--- src/rtl/restoring_divider_pkg.sv ---
// Shared constants and types for the sequential restoring divider.
package restoring_divider_pkg;

    localparam int unsigned DIV_WIDTH = 8;

    typedef enum logic [1:0] {
        IDLE = 2'd0,
        CALC = 2'd1,
        DONE = 2'd2
    } div_state_t;

endpackage

--- src/rtl/restoring_divider_if.sv ---
// Board-facing bundle of the divider: active-low buttons and switches in, result and flags out.
interface restoring_divider_if
    import restoring_divider_pkg::*;
#(
    parameter int unsigned WIDTH = DIV_WIDTH
);
    logic             LoadA;
    logic             LoadB;
    logic             Run;
    logic [WIDTH-1:0] SW;
    logic [WIDTH-1:0] Aval;
    logic [WIDTH-1:0] Bval;
    logic             Busy;
    logic             DivZero;
    logic             Ovf;

    modport master (
        output LoadA, LoadB, Run, SW,
        input  Aval, Bval, Busy, DivZero, Ovf
    );

    modport slave (
        input  LoadA, LoadB, Run, SW,
        output Aval, Bval, Busy, DivZero, Ovf
    );
endinterface

--- src/rtl/restoring_divider_div_step.sv ---
// One shift-compare-subtract step of restoring division on the {A,B} pair.
module restoring_divider_div_step
    import restoring_divider_pkg::*;
#(
    parameter int unsigned WIDTH = DIV_WIDTH
) (
    input  logic [WIDTH-1:0] a_i,
    input  logic [WIDTH-1:0] b_i,
    input  logic [WIDTH-1:0] d_i,
    output logic [WIDTH-1:0] a_next_o,
    output logic [WIDTH-1:0] b_next_o
);

    logic [WIDTH:0] partial;
    logic [WIDTH:0] divisor_ext;
    logic           fits;

    // partial = {carry-out of A, shifted A with B's MSB entering}
    always_comb begin
        partial     = {a_i, b_i[WIDTH-1]};
        divisor_ext = {1'b0, d_i};
        fits        = (partial >= divisor_ext);
        if (fits) begin
            a_next_o = WIDTH'(partial - divisor_ext);
        end else begin
            a_next_o = partial[WIDTH-1:0];
        end
        b_next_o = {b_i[WIDTH-2:0], fits};
    end

endmodule

--- src/rtl/restoring_divider.sv ---
// Sequential restoring divider: {Aval,Bval} / D -> quotient in Bval, remainder in Aval.
module restoring_divider
    import restoring_divider_pkg::*;
#(
    parameter int unsigned WIDTH = DIV_WIDTH
) (
    input  logic                Clk,
    input  logic                Reset,
    restoring_divider_if.slave  bus
);

    localparam int unsigned CNT_W = (WIDTH > 1) ? $clog2(WIDTH) : 1;

    div_state_t       state_q, state_d;
    logic [WIDTH-1:0] a_q, a_d;
    logic [WIDTH-1:0] b_q, b_d;
    logic [WIDTH-1:0] div_q, div_d;
    logic [CNT_W-1:0] cnt_q, cnt_d;
    logic             busy_q, busy_d;
    logic             dz_q, dz_d;
    logic             ovf_q, ovf_d;
    logic [WIDTH-1:0] step_a;
    logic [WIDTH-1:0] step_b;

    restoring_divider_div_step #(
        .WIDTH (WIDTH)
    ) u_step (
        .a_i      (a_q),
        .b_i      (b_q),
        .d_i      (div_q),
        .a_next_o (step_a),
        .b_next_o (step_b)
    );

    // Next-state and next-output logic; Busy is precomputed so it is high exactly while in CALC.
    always_comb begin
        state_d = state_q;
        a_d     = a_q;
        b_d     = b_q;
        div_d   = div_q;
        cnt_d   = cnt_q;
        dz_d    = dz_q;
        ovf_d   = ovf_q;
        busy_d  = 1'b0;

        case (state_q)
            IDLE: begin
                if (!bus.LoadA || !bus.LoadB) begin
                    if (!bus.LoadA) a_d = bus.SW;
                    if (!bus.LoadB) b_d = bus.SW;
                end else if (!bus.Run) begin
                    div_d = bus.SW;
                    dz_d  = 1'b0;
                    ovf_d = 1'b0;
                    if (bus.SW == '0) begin
                        dz_d    = 1'b1;
                        state_d = DONE;
                    end else if (a_q >= bus.SW) begin
                        ovf_d   = 1'b1;
                        state_d = DONE;
                    end else begin
                        cnt_d   = '0;
                        state_d = CALC;
                        busy_d  = 1'b1;
                    end
                end
            end
            CALC: begin
                a_d   = step_a;
                b_d   = step_b;
                cnt_d = cnt_q + CNT_W'(1);
                if (cnt_q == CNT_W'(WIDTH - 1)) begin
                    state_d = DONE;
                end else begin
                    busy_d = 1'b1;
                end
            end
            DONE: begin
                // Wait for Run release so a held button never retriggers.
                if (bus.Run) state_d = IDLE;
            end
            default: state_d = IDLE;
        endcase
    end

    always_ff @(posedge Clk or negedge Reset) begin
        if (!Reset) begin
            state_q <= IDLE;
            a_q     <= '0;
            b_q     <= '0;
            div_q   <= '0;
            cnt_q   <= '0;
            busy_q  <= 1'b0;
            dz_q    <= 1'b0;
            ovf_q   <= 1'b0;
        end else begin
            state_q <= state_d;
            a_q     <= a_d;
            b_q     <= b_d;
            div_q   <= div_d;
            cnt_q   <= cnt_d;
            busy_q  <= busy_d;
            dz_q    <= dz_d;
            ovf_q   <= ovf_d;
        end
    end

    assign bus.Aval    = a_q;
    assign bus.Bval    = b_q;
    assign bus.Busy    = busy_q;
    assign bus.DivZero = dz_q;
    assign bus.Ovf     = ovf_q;

endmodule
--- src/flat_wrapper.sv ---
// flat-port wrapper written by rule: the top's interface ports become plain ports
module restoring_divider_flat import restoring_divider_pkg::*;
#(
    parameter int unsigned WIDTH = DIV_WIDTH
)
  (Clk, Reset, bus_LoadA, bus_LoadB, bus_Run, bus_SW, bus_Aval, bus_Bval, bus_Busy, bus_DivZero, bus_Ovf);
  restoring_divider_if #(.WIDTH(WIDTH)) bus_i ();
  input  logic Clk;
  input  logic Reset;
  input wire logic [$bits(bus_i.LoadA)-1:0] bus_LoadA;
  input wire logic [$bits(bus_i.LoadB)-1:0] bus_LoadB;
  input wire logic [$bits(bus_i.Run)-1:0] bus_Run;
  input wire logic [$bits(bus_i.SW)-1:0] bus_SW;
  output wire logic [$bits(bus_i.Aval)-1:0] bus_Aval;
  output wire logic [$bits(bus_i.Bval)-1:0] bus_Bval;
  output wire logic [$bits(bus_i.Busy)-1:0] bus_Busy;
  output wire logic [$bits(bus_i.DivZero)-1:0] bus_DivZero;
  output wire logic [$bits(bus_i.Ovf)-1:0] bus_Ovf;
  assign bus_i.LoadA = bus_LoadA;
  assign bus_i.LoadB = bus_LoadB;
  assign bus_i.Run = bus_Run;
  assign bus_i.SW = bus_SW;
  assign bus_Aval = bus_i.Aval;
  assign bus_Bval = bus_i.Bval;
  assign bus_Busy = bus_i.Busy;
  assign bus_DivZero = bus_i.DivZero;
  assign bus_Ovf = bus_i.Ovf;
  restoring_divider #(.WIDTH(WIDTH)) u_core (.Clk(Clk), .Reset(Reset), .bus(bus_i));
endmodule
--- config.mk ---
export PLATFORM = ihp-sg13g2
export DESIGN_NAME = restoring_divider_flat
export DESIGN_NICKNAME = d
export VERILOG_FILES = /design/src/rtl/restoring_divider_pkg.sv /design/src/rtl/restoring_divider_if.sv /design/src/rtl/restoring_divider_div_step.sv /design/src/rtl/restoring_divider.sv /design/src/flat_wrapper.sv
export SDC_FILE = /design/constraint.sdc
export NUM_CORES = 1
export LEC_CHECK = 0
export BUFFER_PORTS_ARGS = -buffer_cell sg13g2_buf_2
export CAP_MARGIN = 20
export CORE_MARGIN = 25
export CORE_UTILIZATION = 44
export CTS_CLUSTER_SIZE = 4
export DETAILED_ROUTE_END_ITERATION = 7
export SLEW_MARGIN = 20
export SYNTH_ARGS = -nofsm -noshare
export SYNTH_HDL_FRONTEND = slang
export SYNTH_SLANG_ARGS = --single-unit
--- constraint.sdc ---
create_clock -name Clk -period 3.6 [get_ports Clk]
set_clock_uncertainty 0.2 [all_clocks]
set_input_delay 0.36 -clock Clk [delete_from_list [all_inputs] [get_ports Clk]]
set_output_delay 0.36 -clock Clk [all_outputs]
set_load 0.02 [all_outputs]
==> results.sh, run 1 <==
export IMPL_drt_antenna_violating_nets=0
export IMPL_vias=1986
export IMPL_floorplan_die_height_um=143
export IMPL_fp_dieW_um=143
export IMPL_cellLeakagePower_uw=0.280
export IMPL_drt_drc_violations_left=0
export IMPL_internal_power_uw=1190
export IMPL_detailed_place_hpwl_um=6280
export IMPL_hold_violations=0
export IMPL_fanout_violations=0
export IMPL_yosys_most_used_dff="dfrbpq_1"
export IMPL_tap_cell_count=0
export IMPL_avgViaCountPerCell=6.53
export IMPL_antenna_cells=0
export IMPL_worst_slew_pin_slew_ns=0.680
export IMPL_dr_pass1_iters=4
export IMPL_floorplan_initialDensity=0.457
export IMPL_r2r_setup_slack_ns=1.80
export IMPL_grt_antenna_before_repair=0
export IMPL_final_util=0.507
export IMPL_cts_htree_levels=3
export IMPL_nets=319
export IMPL_area_of_the_mapped_netlist_um2=3840
export IMPL_route_detailed_wl_per_inst_um=26.4
export IMPL_status="finished clean"
export IMPL_final_min_period_over_clock_period=0.501
export IMPL_worst_ep_arrival_time_ns=1.71
export IMPL_post_cts_resized_instances=0
export IMPL_io_pin_count=32
export IMPL_layout_cells_non_filler=304
export IMPL_synth_most_common_cell="dfrbpq_1"
export IMPL_rsz0062_at_grt="no"
export IMPL_hp_class="flop to flop"
export IMPL_critPathCaptureType="flop"
export IMPL_placeableCoreArea_um2=8400
export IMPL_tritoncts_num_buffers=9
export IMPL_fmax_mhz=554
export IMPL_switchingPower_uw=687
export IMPL_post_route_cells_drive_above_1_share=0.164
export IMPL_hold_buffers=0
export IMPL_synth_top_cell_area_share=0.408
export IMPL_post_synth_top_area_cell="dfrbpq_1"
export IMPL_synth_top_cells_by_area="dfrbpq_1, o21ai_1, a22oi_1"
export IMPL_min_period_ns=1.80
export IMPL_dp_cells=295
export IMPL_clkSlewWorstSetupHoldPaths_ns=0.04
export IMPL_share_comb_of_total_power=0.466
export IMPL_timing_final_max_slew_violations=0
export IMPL_area_growth_syn_to_layout_pct=10.8
export IMPL_clock_root_buffer="buf_4"
export IMPL_synth_warnings=1
export IMPL_power_frac_clock=0.092
export IMPL_grt_pass1_vias=2054
export IMPL_drt_iter0_markers=127
export IMPL_grt_overflow=0
export IMPL_seq_power_share=0.442
export IMPL_cts_post_setup_buffers_inserted=0
export IMPL_power_uw=1880
export IMPL_clock_net_sink_count=32
export IMPL_port_buffer_count=31
export IMPL_synth_top_cells_by_count="dfrbpq_1, nand2_1, o21ai_1"
export IMPL_synth_net_count=272
export IMPL_setup_tns_ns=0
export IMPL_critPathLaunchType="flop"
export IMPL_finalSetupViolations=0
export IMPL_slew_limit_headroom=0.729
export IMPL_worst_setup_path_type="flop to flop"
export IMPL_worst_ir_drop_on_vdd_mv=3.61
export IMPL_synth_ff_latch_count=32
export IMPL_highest_net_fanout_along_the_worst_path=8
export IMPL_global_route_usage_over_all_layers=0.0570
export IMPL_syn_inst=259
export IMPL_cts_tree="done"
export IMPL_ys_types=33
export IMPL_wirelength_um=8030
export IMPL_die_area_um2=20600
export IMPL_clk_latency_ns=0.22
export IMPL_grt_pass1_wl_um=12900
export IMPL_cp_required_ns=3.50
export IMPL_synth_avg_cell_area_um2=14.8
export IMPL_rows=24
export IMPL_grt_start_max_net_pins=9
export IMPL_synth_yosys_seq_area_share=0.408
export IMPL_power_switching_share=0.366
export IMPL_cts_path_max_buffers=2
export IMPL_power_density_nw_per_um2=440
export IMPL_place_gp_congestion=0.485
export IMPL_max_cap_violations=0
==> worst paths after layout <==
| path | to | from | cells after the start |
|---|---|---|---|
| max | u_core.bus.Aval[5]$_DFFE_PN0P_ | u_core.bus.Aval[0]$_DFFE_PN0P_ | 8 |
| min | u_core.bus.DivZero$_DFFE_PN0P_ | u_core.bus.DivZero$_DFFE_PN0P_ | 2 |
| max reg2reg | u_core.bus.Aval[5]$_DFFE_PN0P_ | u_core.bus.Aval[0]$_DFFE_PN0P_ | 8 |
| min reg2reg | u_core.bus.DivZero$_DFFE_PN0P_ | u_core.bus.DivZero$_DFFE_PN0P_ | 2 |
| max in group asynchronous | u_core.bus.Aval[2]$_DFFE_PN0P_ | Reset | 3 |
| min in group asynchronous | u_core.div_q[5]$_DFFE_PN0P_ | Reset | 1 |
==> power groups by stage <==
stage / Clock (µW) / Sequential [µW] / Combinational, µW
2_1_floorplan: 0 / 874 / 605
3_3_place_gp: 0 / 831 / 868
3_5_place_dp: 0 / 834 / 865
4_1_cts: 175 / 828 / 872
5_1_grt: 189 / 849 / 975
6_report: 173 / 829 / 874
==> layout by cell type, fill, tap and decap left out <==
cell	synthesis	layout
mux2_1	7	7
xnor2_1	6	6
nor4_2	1	1
and2_1	4	4
dfrbpq_1	32	32
mux2_2	1	1
inv_1	15	15
nand2b_2	2	2
and3_1	2	2
nand2_1	26	26
nand2b_1	10	10
nand3b_1	6	6
a21oi_2	1	1
or3_2	3	3
a22oi_1	20	20
and4_1	1	1
or2_1	2	2
nor2_1	12	12
a21oi_1	11	11
nor3_1	7	7
nand2_2	1	1
o21ai_1	25	25
buf_2	0	31
xor2_1	3	3
or4_1	1	1
buf_1	9	16
a21o_1	8	8
nand4_1	5	5
nand3_1	12	12
a221oi_1	7	7
buf_4	0	9
nor2b_1	14	14
nor4_1	2	2
nor2_2	1	1
==> sequential cells by signal, indices dropped and copies added, names as in the netlist <==
name                cells
u_core.bus.DivZero      1
u_core.bus.Aval         8
u_core.bus.Ovf          1
u_core.cnt_q            3
u_core.bus.Busy         1
u_core.state_q          2
u_core.bus.Bval         8
u_core.div_q            8
==> per-layer routing <==
layer,part of all wire,up-vias,routed length (µm),GRT usage
Metal5,0,-,0,0
Metal4,0.026,0,206,0
Metal3,0.48,47,3840,0.0951
Metal2,0.50,893,3990,0.138
Metal1,-,1046,-,-
==> critical path, stage by stage (launching register included) <==
cell      delay [ns]
dfrbpq_1        0.18
buf_1           0.14
nand2b_1        0.12
a21oi_2         0.09
o21ai_1         0.26
a221oi_1        0.18
o21ai_1         0.26
and4_1          0.23
nor4_2          0.05
==> per-stage QoR <==
| stage | setup WS [ns] | hold slack (ns) | instance area, µm² |
|---|---|---|---|
| detailed placement | 1.83 | 0.0824 | 4130 |
| global route | 1.64 | 0.116 | 4260 |
| global placement | 1.88 | 0.0813 | 4130 |
| finish | 1.80 | 0.0893 | 4260 |
| floorplan | 1.98 | 0.0965 | 3840 |
| CTS | 1.83 | 0.0940 | 4260 |
==> layout make-up <==
cell class                      instances  area (µm²)
Timing Repair Buffer                   47         397
Multi-Input combinational cell        201        2080
Clock buffer                            9         131
Fill cell                             480        4140
Sequential cell                        32        1570
Inverter                               15        81.6
==> cells by family after synthesis <==
kind of cell	count (synthesis)	synth area share
compound gates	72	0.198
xor+xnor	9	0.0340
buf+inv	26	0.0505
flops	32	0.408
mux	8	0.0382
simple gates	112	0.271
Power figures use the tool's default switching activity.
==> inputs of run 2 (changes only) <==
--- a/config.mk
+++ b/config.mk
@@ -5,12 +5,14 @@
 export SDC_FILE = /design/constraint.sdc
 export NUM_CORES = 1
 export LEC_CHECK = 0
+export ABC_AREA = 1
 export BUFFER_PORTS_ARGS = -buffer_cell sg13g2_buf_2
 export CAP_MARGIN = 20
 export CORE_MARGIN = 25
 export CORE_UTILIZATION = 44
 export CTS_CLUSTER_SIZE = 4
 export DETAILED_ROUTE_END_ITERATION = 7
+export PLACE_DENSITY = 0.68
 export SLEW_MARGIN = 20
 export SYNTH_ARGS = -nofsm -noshare
 export SYNTH_HDL_FRONTEND = slang
==> constraint.sdc (replaced) <==
create_clock -name Clk -period 1.6 [get_ports Clk]
set_clock_uncertainty 0.2 [all_clocks]
set_input_delay 0.16 -clock Clk [delete_from_list [all_inputs] [get_ports Clk]]
set_output_delay 0.16 -clock Clk [all_outputs]
set_load 0.02 [all_outputs]
==> run 2 against run 1 <==
  * The flow now finishes with violations (setup timing)
  * Sequential share of layout area decreased by 1.3 points
  * Power increased by 130%
  * Via count decreased by 4.5%
  * Synthesized cell count decreased by 5.0%
  * Non-clock buffer count increased by 46
  * Sequential power increased by 120%
  * Die area decreased by 6.7%
  * Setup slack got worse by 1.9 ns
  * Flip-flop and latch count unchanged
  * Critical path depth increased by 9
  * Synthesized area decreased by 10%
  * Worst hold slack got worse by 0.059 ns
  * Critical path type unchanged
  * Critical endpoint unchanged
  * Largest power group unchanged
==> results.sh, run 2 <==
export IMPL_min_period_ns=1.66
export IMPL_power_switching_share=0.346
export IMPL_synth_warnings=1
export IMPL_r2r_cells=17
export IMPL_fanout_violations=0
export IMPL_route_layer_metal2_wl_um=4130
export IMPL_drt_antenna_violating_nets=0
export IMPL_avgViaCountPerCell=5.44
export IMPL_grt_antenna_before_repair=0
export IMPL_clk_latency_ns=0.23
export IMPL_nets=357
export IMPL_critPathCaptureType="flop"
export IMPL_place_gp_congestion=0.488
export IMPL_cts_path_max_buffers=2
export IMPL_synthMuxAreaShare=0.00526
export IMPL_worst_ep_arrival_time_ns=1.57
export IMPL_final_min_period_over_clock_period=1.04
export IMPL_clkSlewWorstSetupHoldPaths_ns=0.04
export IMPL_worst_ir_drop_on_vdd_mv=9.20
export IMPL_internal_power_uw=2810
export IMPL_synth_most_common_cell="nand2_1"
export IMPL_drt_drc_violations_left=0
export IMPL_synth_comb_area_leader="simple AND/OR/NAND/NOR gates"
export IMPL_global_route_usage_over_all_layers=0.0557
export IMPL_worst_slew_pin_slew_ns=0.278
export IMPL_worst_hold_slack_ns=0.0308
export IMPL_post_synth_top_area_cell="dfrbpq_1"
export IMPL_fp_dieW_um=139
export IMPL_dr_pass1_iters=4
export IMPL_failed_checks="setup timing"
export IMPL_synthSimpleGateAreaFrac=0.293
export IMPL_antenna_cells=0
export IMPL_synth_top_cells_by_count="nand2_1, dfrbpq_1, inv_1"
export IMPL_metal4_wirelength_um=158
export IMPL_grt_overflow=0
export IMPL_grt_start_max_net_pins=9
export IMPL_switchingPower_uw=1480
export IMPL_critPathLaunchType="flop"
export IMPL_synth_top_cell_area_share=0.454
export IMPL_grt_pass1_wl_um=12000
export IMPL_synth_avg_cell_area_um2=14.0
export IMPL_floorplan_die_height_um=139
export IMPL_synth_net_count=259
export IMPL_vias=1897
export IMPL_placeableCoreArea_um2=7640
export IMPL_hp_class="primary input to flop"
export IMPL_drt_iter0_markers=106
export IMPL_yosys_most_used_dff="dfrbpq_1"
export IMPL_fin_ws_ns=-0.0641
export IMPL_share_comb_of_total_power=0.477
export IMPL_slew_limit_headroom=0.889
export IMPL_dr_wl_metal3_um=3170
export IMPL_power_uw=4290
export IMPL_crit_path_end="u_core.bus.Aval[5]$_DFFE_PN0P_"
export IMPL_timing_final_max_slew_violations=0
export IMPL_io_pin_count=32
export IMPL_setup_tns_ns=-0.391
export IMPL_synth_compound_area_frac=0.136
export IMPL_fmax_mhz=601
export IMPL_hp_start="bus_LoadA"
export IMPL_final_cell_area_um2=4440
export IMPL_area_of_the_mapped_netlist_um2=3450
export IMPL_r2r_setup_slack_ns=-0.06
export IMPL_max_cap_violations=0
export IMPL_mostFrequentLayoutCell="buf_1"
export IMPL_worst_setup_path_type="flop to flop"
export IMPL_area_growth_syn_to_layout_pct=28.8
export IMPL_clock_net_sink_count=32
export IMPL_fill_cells=443
export IMPL_tap_cell_count=0
export IMPL_layout_cells_most_common_list="buf_1, nand2_1, buf_2, dfrbpq_1"
export IMPL_status="finished, violations left"
export IMPL_synth_top_cells_by_area="dfrbpq_1, nand2_1, nand3_1"
export IMPL_cts_tree="done"
export IMPL_detailed_place_hpwl_um=5460
export IMPL_critical_path_startpoint="u_core.div_q[1]$_DFFE_PN0P_"
export IMPL_cellLeakagePower_uw=0.221
export IMPL_cp_required_ns=1.51
export IMPL_dp_area_um2=3920
export IMPL_highest_net_fanout_along_the_worst_path=8
export IMPL_syn_inst=246
export IMPL_post_synth_xor_area_fraction=0.0463
export IMPL_seq_power_share=0.416
export IMPL_route_detailed_wl_per_inst_um=21.4
export IMPL_hold_violations=0
export IMPL_crit_reg2reg_launch="u_core.div_q[1]$_DFFE_PN0P_"
export IMPL_die_area_um2=19200
export IMPL_tritoncts_num_buffers=9
export IMPL_wirelength_um=7460
export IMPL_ys_types=24
export IMPL_synth_ff_latch_count=32
export IMPL_finalSetupViolations=10
export IMPL_synth_yosys_seq_area_share=0.454
export IMPL_grt_pass1_vias=1968
export IMPL_power_frac_clock=0.107
export IMPL_power_density_nw_per_um2=966
export IMPL_post_route_cells_drive_above_1_share=0.203
export IMPL_rows=23
export IMPL_clock_root_buffer="buf_4"
export IMPL_rsz0062_at_grt="yes"
export IMPL_critical_path_reg2reg_endpoint="u_core.bus.Aval[5]$_DFFE_PN0P_"
export IMPL_cts_htree_levels=3
export IMPL_final_util=0.582
export IMPL_floorplan_initialDensity=0.452
export IMPL_port_buffer_count=31
-- run 2: kinds of logic after synthesis --
group | count (synthesis)
AOI/OAI and AO/OA | 49
xor gates and xnor gates | 11
buffers and inverters | 35
DFF | 32
muxes | 1
and+or+nand+nor | 118
-- run 2: power groups by stage --
stage | clock network, µW | logic [µW] | registers [µW]
floorplan | 0 | 1110 | 1890
global placement | 0 | 1730 | 1790
detailed placement | 0 | 1740 | 1790
CTS | 477 | 1950 | 1790
global route | 511 | 2300 | 1830
finish | 461 | 2040 | 1790
-- run 2: worst min-delay path by stage --
stage | depth (start not counted) | to
floorplan | 0 | u_core.bus.Aval[2]$_DFFE_PN0P_
global placement | 2 | u_core.cnt_q[1]$_DFFE_PN0P_
detailed placement | 2 | u_core.cnt_q[1]$_DFFE_PN0P_
CTS | 4 | u_core.bus.Aval[0]$_DFFE_PN0P_
global route | 4 | u_core.bus.Aval[0]$_DFFE_PN0P_
finish | 4 | u_core.bus.Aval[0]$_DFFE_PN0P_
-- run 2: worst max-delay path, stage by stage (launching register included) --
cell and delay, ns:
dfrbpq_1 0.18, inv_2 0.04, nor2_2 0.07, o21ai_1 0.09
nand2_1 0.05, nand2_2 0.06, nand2_2 0.04, nand2_2 0.06
nand2_2 0.04, nand2_2 0.05, nand2_2 0.04, nand3_1 0.10
nand3_1 0.07, nand3_1 0.13, buf_8 0.13, nand2_2 0.03
nand3_1 0.08, a21oi_1 0.08
-- run 2: final cells by class --
| cell class | count | area (µm²) | area share |
|---|---|---|---|
| Clock buffer | 16 | 181 | 0.0408 |
| Sequential cell | 32 | 1580 | 0.355 |
| Multi-Input combinational cell | 179 | 1670 | 0.376 |
| Timing Repair Buffer | 93 | 851 | 0.192 |
| Inverter | 29 | 165 | 0.0372 |
-- run 2: layer usage --
metal   share of wire  track usage
Metal5              0            0
Metal4          0.021            0
Metal3           0.43       0.0880
Metal2           0.55        0.141
-- run 2: repair_timing --
action	in CTS	in global routing
endpoints found under the hold margin	23	0
hold buffers	9	0
endpoints found under the setup margin	9	12
resized for setup	0	10
setup buffers	19	8
pin swaps	4	12
-- run 2: metrics by stage --
step | std cells | setup slack [ns]
global placement | 301 | 0.0338
finish | 349 | -0.0641
detailed placement | 301 | -0.0414
floorplan | 246 | 0.00223
CTS | 345 | -0.0484
global route | 349 | -0.237
==> inputs of run 3 (changes only) <==
--- a/config.mk
+++ b/config.mk
@@ -8,6 +8,7 @@
 export ABC_AREA = 1
 export BUFFER_PORTS_ARGS = -buffer_cell sg13g2_buf_2
 export CAP_MARGIN = 20
+export CORE_ASPECT_RATIO = 1.5
 export CORE_MARGIN = 25
 export CORE_UTILIZATION = 44
 export CTS_CLUSTER_SIZE = 4
==> run 3 against run 2 <==
  * The run still ends with setup timing unresolved
  * Die area increased by 0.95%
  * Global-route usage hardly changed
  * Maximum frequency grew 1.1%
  * Utilization about the same
  * Via count rose by 0.63%
  * Sequential power is essentially flat
  * Non-clock buffer count decreased by 14
  * Setup slack improved by 0.017 ns
  * Clock power down 4%
  * Critical path depth is the same
  * Highest routed layer unchanged
==> results.sh, run 3 (same netlist as run 2, synthesis figures left out) <==
export IMPL_power_switching_share=0.347
export IMPL_port_buffer_count=31
export IMPL_grt_pass1_vias=1924
export IMPL_r2r_setup_slack_ns=-0.05
export IMPL_floorplan_initialDensity=0.456
export IMPL_worst_slew_pin_slew_ns=0.266
export IMPL_fp_dieW_um=122
export IMPL_nets=343
export IMPL_worst_ep_arrival_time_ns=1.53
export IMPL_tap_cell_count=0
export IMPL_crit_reg2reg_launch="u_core.div_q[1]$_DFFE_PN0P_"
export IMPL_cellLeakagePower_uw=0.216
export IMPL_detailed_place_hpwl_um=5720
export IMPL_hp_class="primary input to flop"
export IMPL_cts_tree="done"
export IMPL_drt_antenna_violating_nets=0
export IMPL_grt_start_max_net_pins=9
export IMPL_slew_limit_headroom=0.894
export IMPL_setup_tns_ns=-0.134
export IMPL_route_detailed_wl_per_inst_um=22.1
export IMPL_critPathLaunchType="flop"
export IMPL_avgViaCountPerCell=5.72
export IMPL_grt_pass1_wl_um=11900
export IMPL_vias=1909
export IMPL_mostFrequentLayoutCell="buf_1"
export IMPL_placeableCoreArea_um2=7570
export IMPL_cts_path_max_buffers=2
export IMPL_status="finished, violations left"
export IMPL_layout_cells_most_common_list="buf_1, nand2_1, buf_2, dfrbpq_1, nand3_1"
export IMPL_worst_setup_path_type="flop to flop"
export IMPL_rows=28
export IMPL_seq_power_share=0.439
export IMPL_critical_path_startpoint="u_core.div_q[1]$_DFFE_PN0P_"
export IMPL_r2r_cells=17
export IMPL_fanout_violations=0
export IMPL_global_route_usage_over_all_layers=0.0558
export IMPL_switchingPower_uw=1420
export IMPL_clock_root_buffer="buf_4"
export IMPL_hold_violations=0
export IMPL_area_growth_syn_to_layout_pct=27.6
export IMPL_fmax_mhz=607
export IMPL_dr_pass1_iters=4
export IMPL_critical_path_reg2reg_endpoint="u_core.bus.Aval[1]$_DFFE_PN0P_"
export IMPL_timing_final_max_slew_violations=0
export IMPL_antenna_cells=0
export IMPL_crit_path_end="u_core.bus.Aval[1]$_DFFE_PN0P_"
export IMPL_clock_net_sink_count=32
export IMPL_post_route_cells_drive_above_1_share=0.237
export IMPL_power_frac_clock=0.108
export IMPL_multiInputGateArea_um2=1690
export IMPL_rsz0062_at_grt="yes"
export IMPL_share_comb_of_total_power=0.453
export IMPL_grt_antenna_before_repair=0
export IMPL_power_uw=4090
export IMPL_max_cap_violations=0
export IMPL_worst_ir_drop_on_vdd_mv=8.40
export IMPL_cts_htree_levels=3
export IMPL_tritoncts_num_buffers=9
export IMPL_die_area_um2=19400
export IMPL_critPathCaptureType="flop"
export IMPL_grt_overflow=0
export IMPL_drt_iter0_markers=115
export IMPL_fill_cells=460
export IMPL_wirelength_um=7380
export IMPL_finalSetupViolations=7
export IMPL_floorplan_die_height_um=158
export IMPL_highest_net_fanout_along_the_worst_path=8
export IMPL_clkSlewWorstSetupHoldPaths_ns=0.04
export IMPL_place_gp_congestion=0.467
export IMPL_power_density_nw_per_um2=928
export IMPL_cp_required_ns=1.49
export IMPL_final_min_period_over_clock_period=1.03
export IMPL_drt_drc_violations_left=0
export IMPL_io_pin_count=32
export IMPL_seqCellArea_um2=1580
export IMPL_internal_power_uw=2670
export IMPL_failed_checks="setup timing"
export IMPL_clk_latency_ns=0.22
export IMPL_fin_ws_ns=-0.0466
export IMPL_min_period_ns=1.65
## run 3: critical path: stages (launching register included)
cell and delay [ns]:
dfrbpq_1 0.19, inv_2 0.04, nor2_2 0.06, o21ai_1 0.09, nand2_1 0.06, nand2_2 0.06, nand2_2 0.04, nand2_2 0.06
nand2_2 0.04, nand2_2 0.05, nand2_2 0.03, nand3_1 0.08, nand3_1 0.06, nand3_1 0.13, buf_8 0.13, nand2_2 0.03
nand3_1 0.07, a21oi_1 0.10
## run 3: power groups by stage
| stage | registers, µW | clock network [µW] | logic, µW |
|---|---|---|---|
| 2_1_floorplan | 1890 | 0 | 1110 |
| 3_3_place_gp | 1790 | 0 | 1720 |
| 3_5_place_dp | 1800 | 0 | 1740 |
| 4_1_cts | 1780 | 458 | 1800 |
| 5_1_grt | 1830 | 487 | 2060 |
| 6_report | 1790 | 443 | 1850 |
## run 3: final cells by class
class                   instances  share of cell area
inverters                      29              0.0379
flip-flops and latches         32               0.358
multi-input cells             179               0.383
clock buffers                  15              0.0396
repair buffers                 79               0.181
## run 3: worst min-delay path by stage
stage / from / to / depth (start not counted)
after floorplan: Reset / u_core.bus.Aval[2]$_DFFE_PN0P_ / 0
after global placement: u_core.cnt_q[1]$_DFFE_PN0P_ / u_core.cnt_q[1]$_DFFE_PN0P_ / 2
after detailed placement: u_core.cnt_q[1]$_DFFE_PN0P_ / u_core.cnt_q[1]$_DFFE_PN0P_ / 2
after CTS: bus_LoadA / u_core.bus.Aval[0]$_DFFE_PN0P_ / 4
after global routing: bus_LoadA / u_core.bus.Aval[0]$_DFFE_PN0P_ / 4
final: bus_LoadA / u_core.bus.Aval[0]$_DFFE_PN0P_ / 4
## run 3: routing by layer
layer | vias up | track usage | wire (µm)
Metal1 | 1017 | - | -
Metal3 | 34 | 0.0792 | 2890
Metal2 | 858 | 0.150 | 4270
Metal4 | 0 | 0 | 219
Metal5 | - | 0 | 0
## run 3: timing repair
item                                    CTS  global route
setup buffers                             3             6
endpoints found under the hold margin    22             0
pin swaps                                 4            12
gates resized for setup                   0            20
hold buffers                             11             0
endpoints found under the setup margin    9            16
## run 3: through the flow
stage,instance area (µm²),setup WS (ns),hold WS [ns],cells,utilization
finish,4400,-0.0466,0.0399,334,0.582
global route,4400,-0.174,0.0236,334,0.582
CTS,4290,-0.0378,0.0267,329,0.567
detailed placement,3910,-0.0412,0.0789,300,0.517
global placement,3910,-0.0191,0.0708,300,0.517
floorplan,3460,0.00223,0.0570,246,-
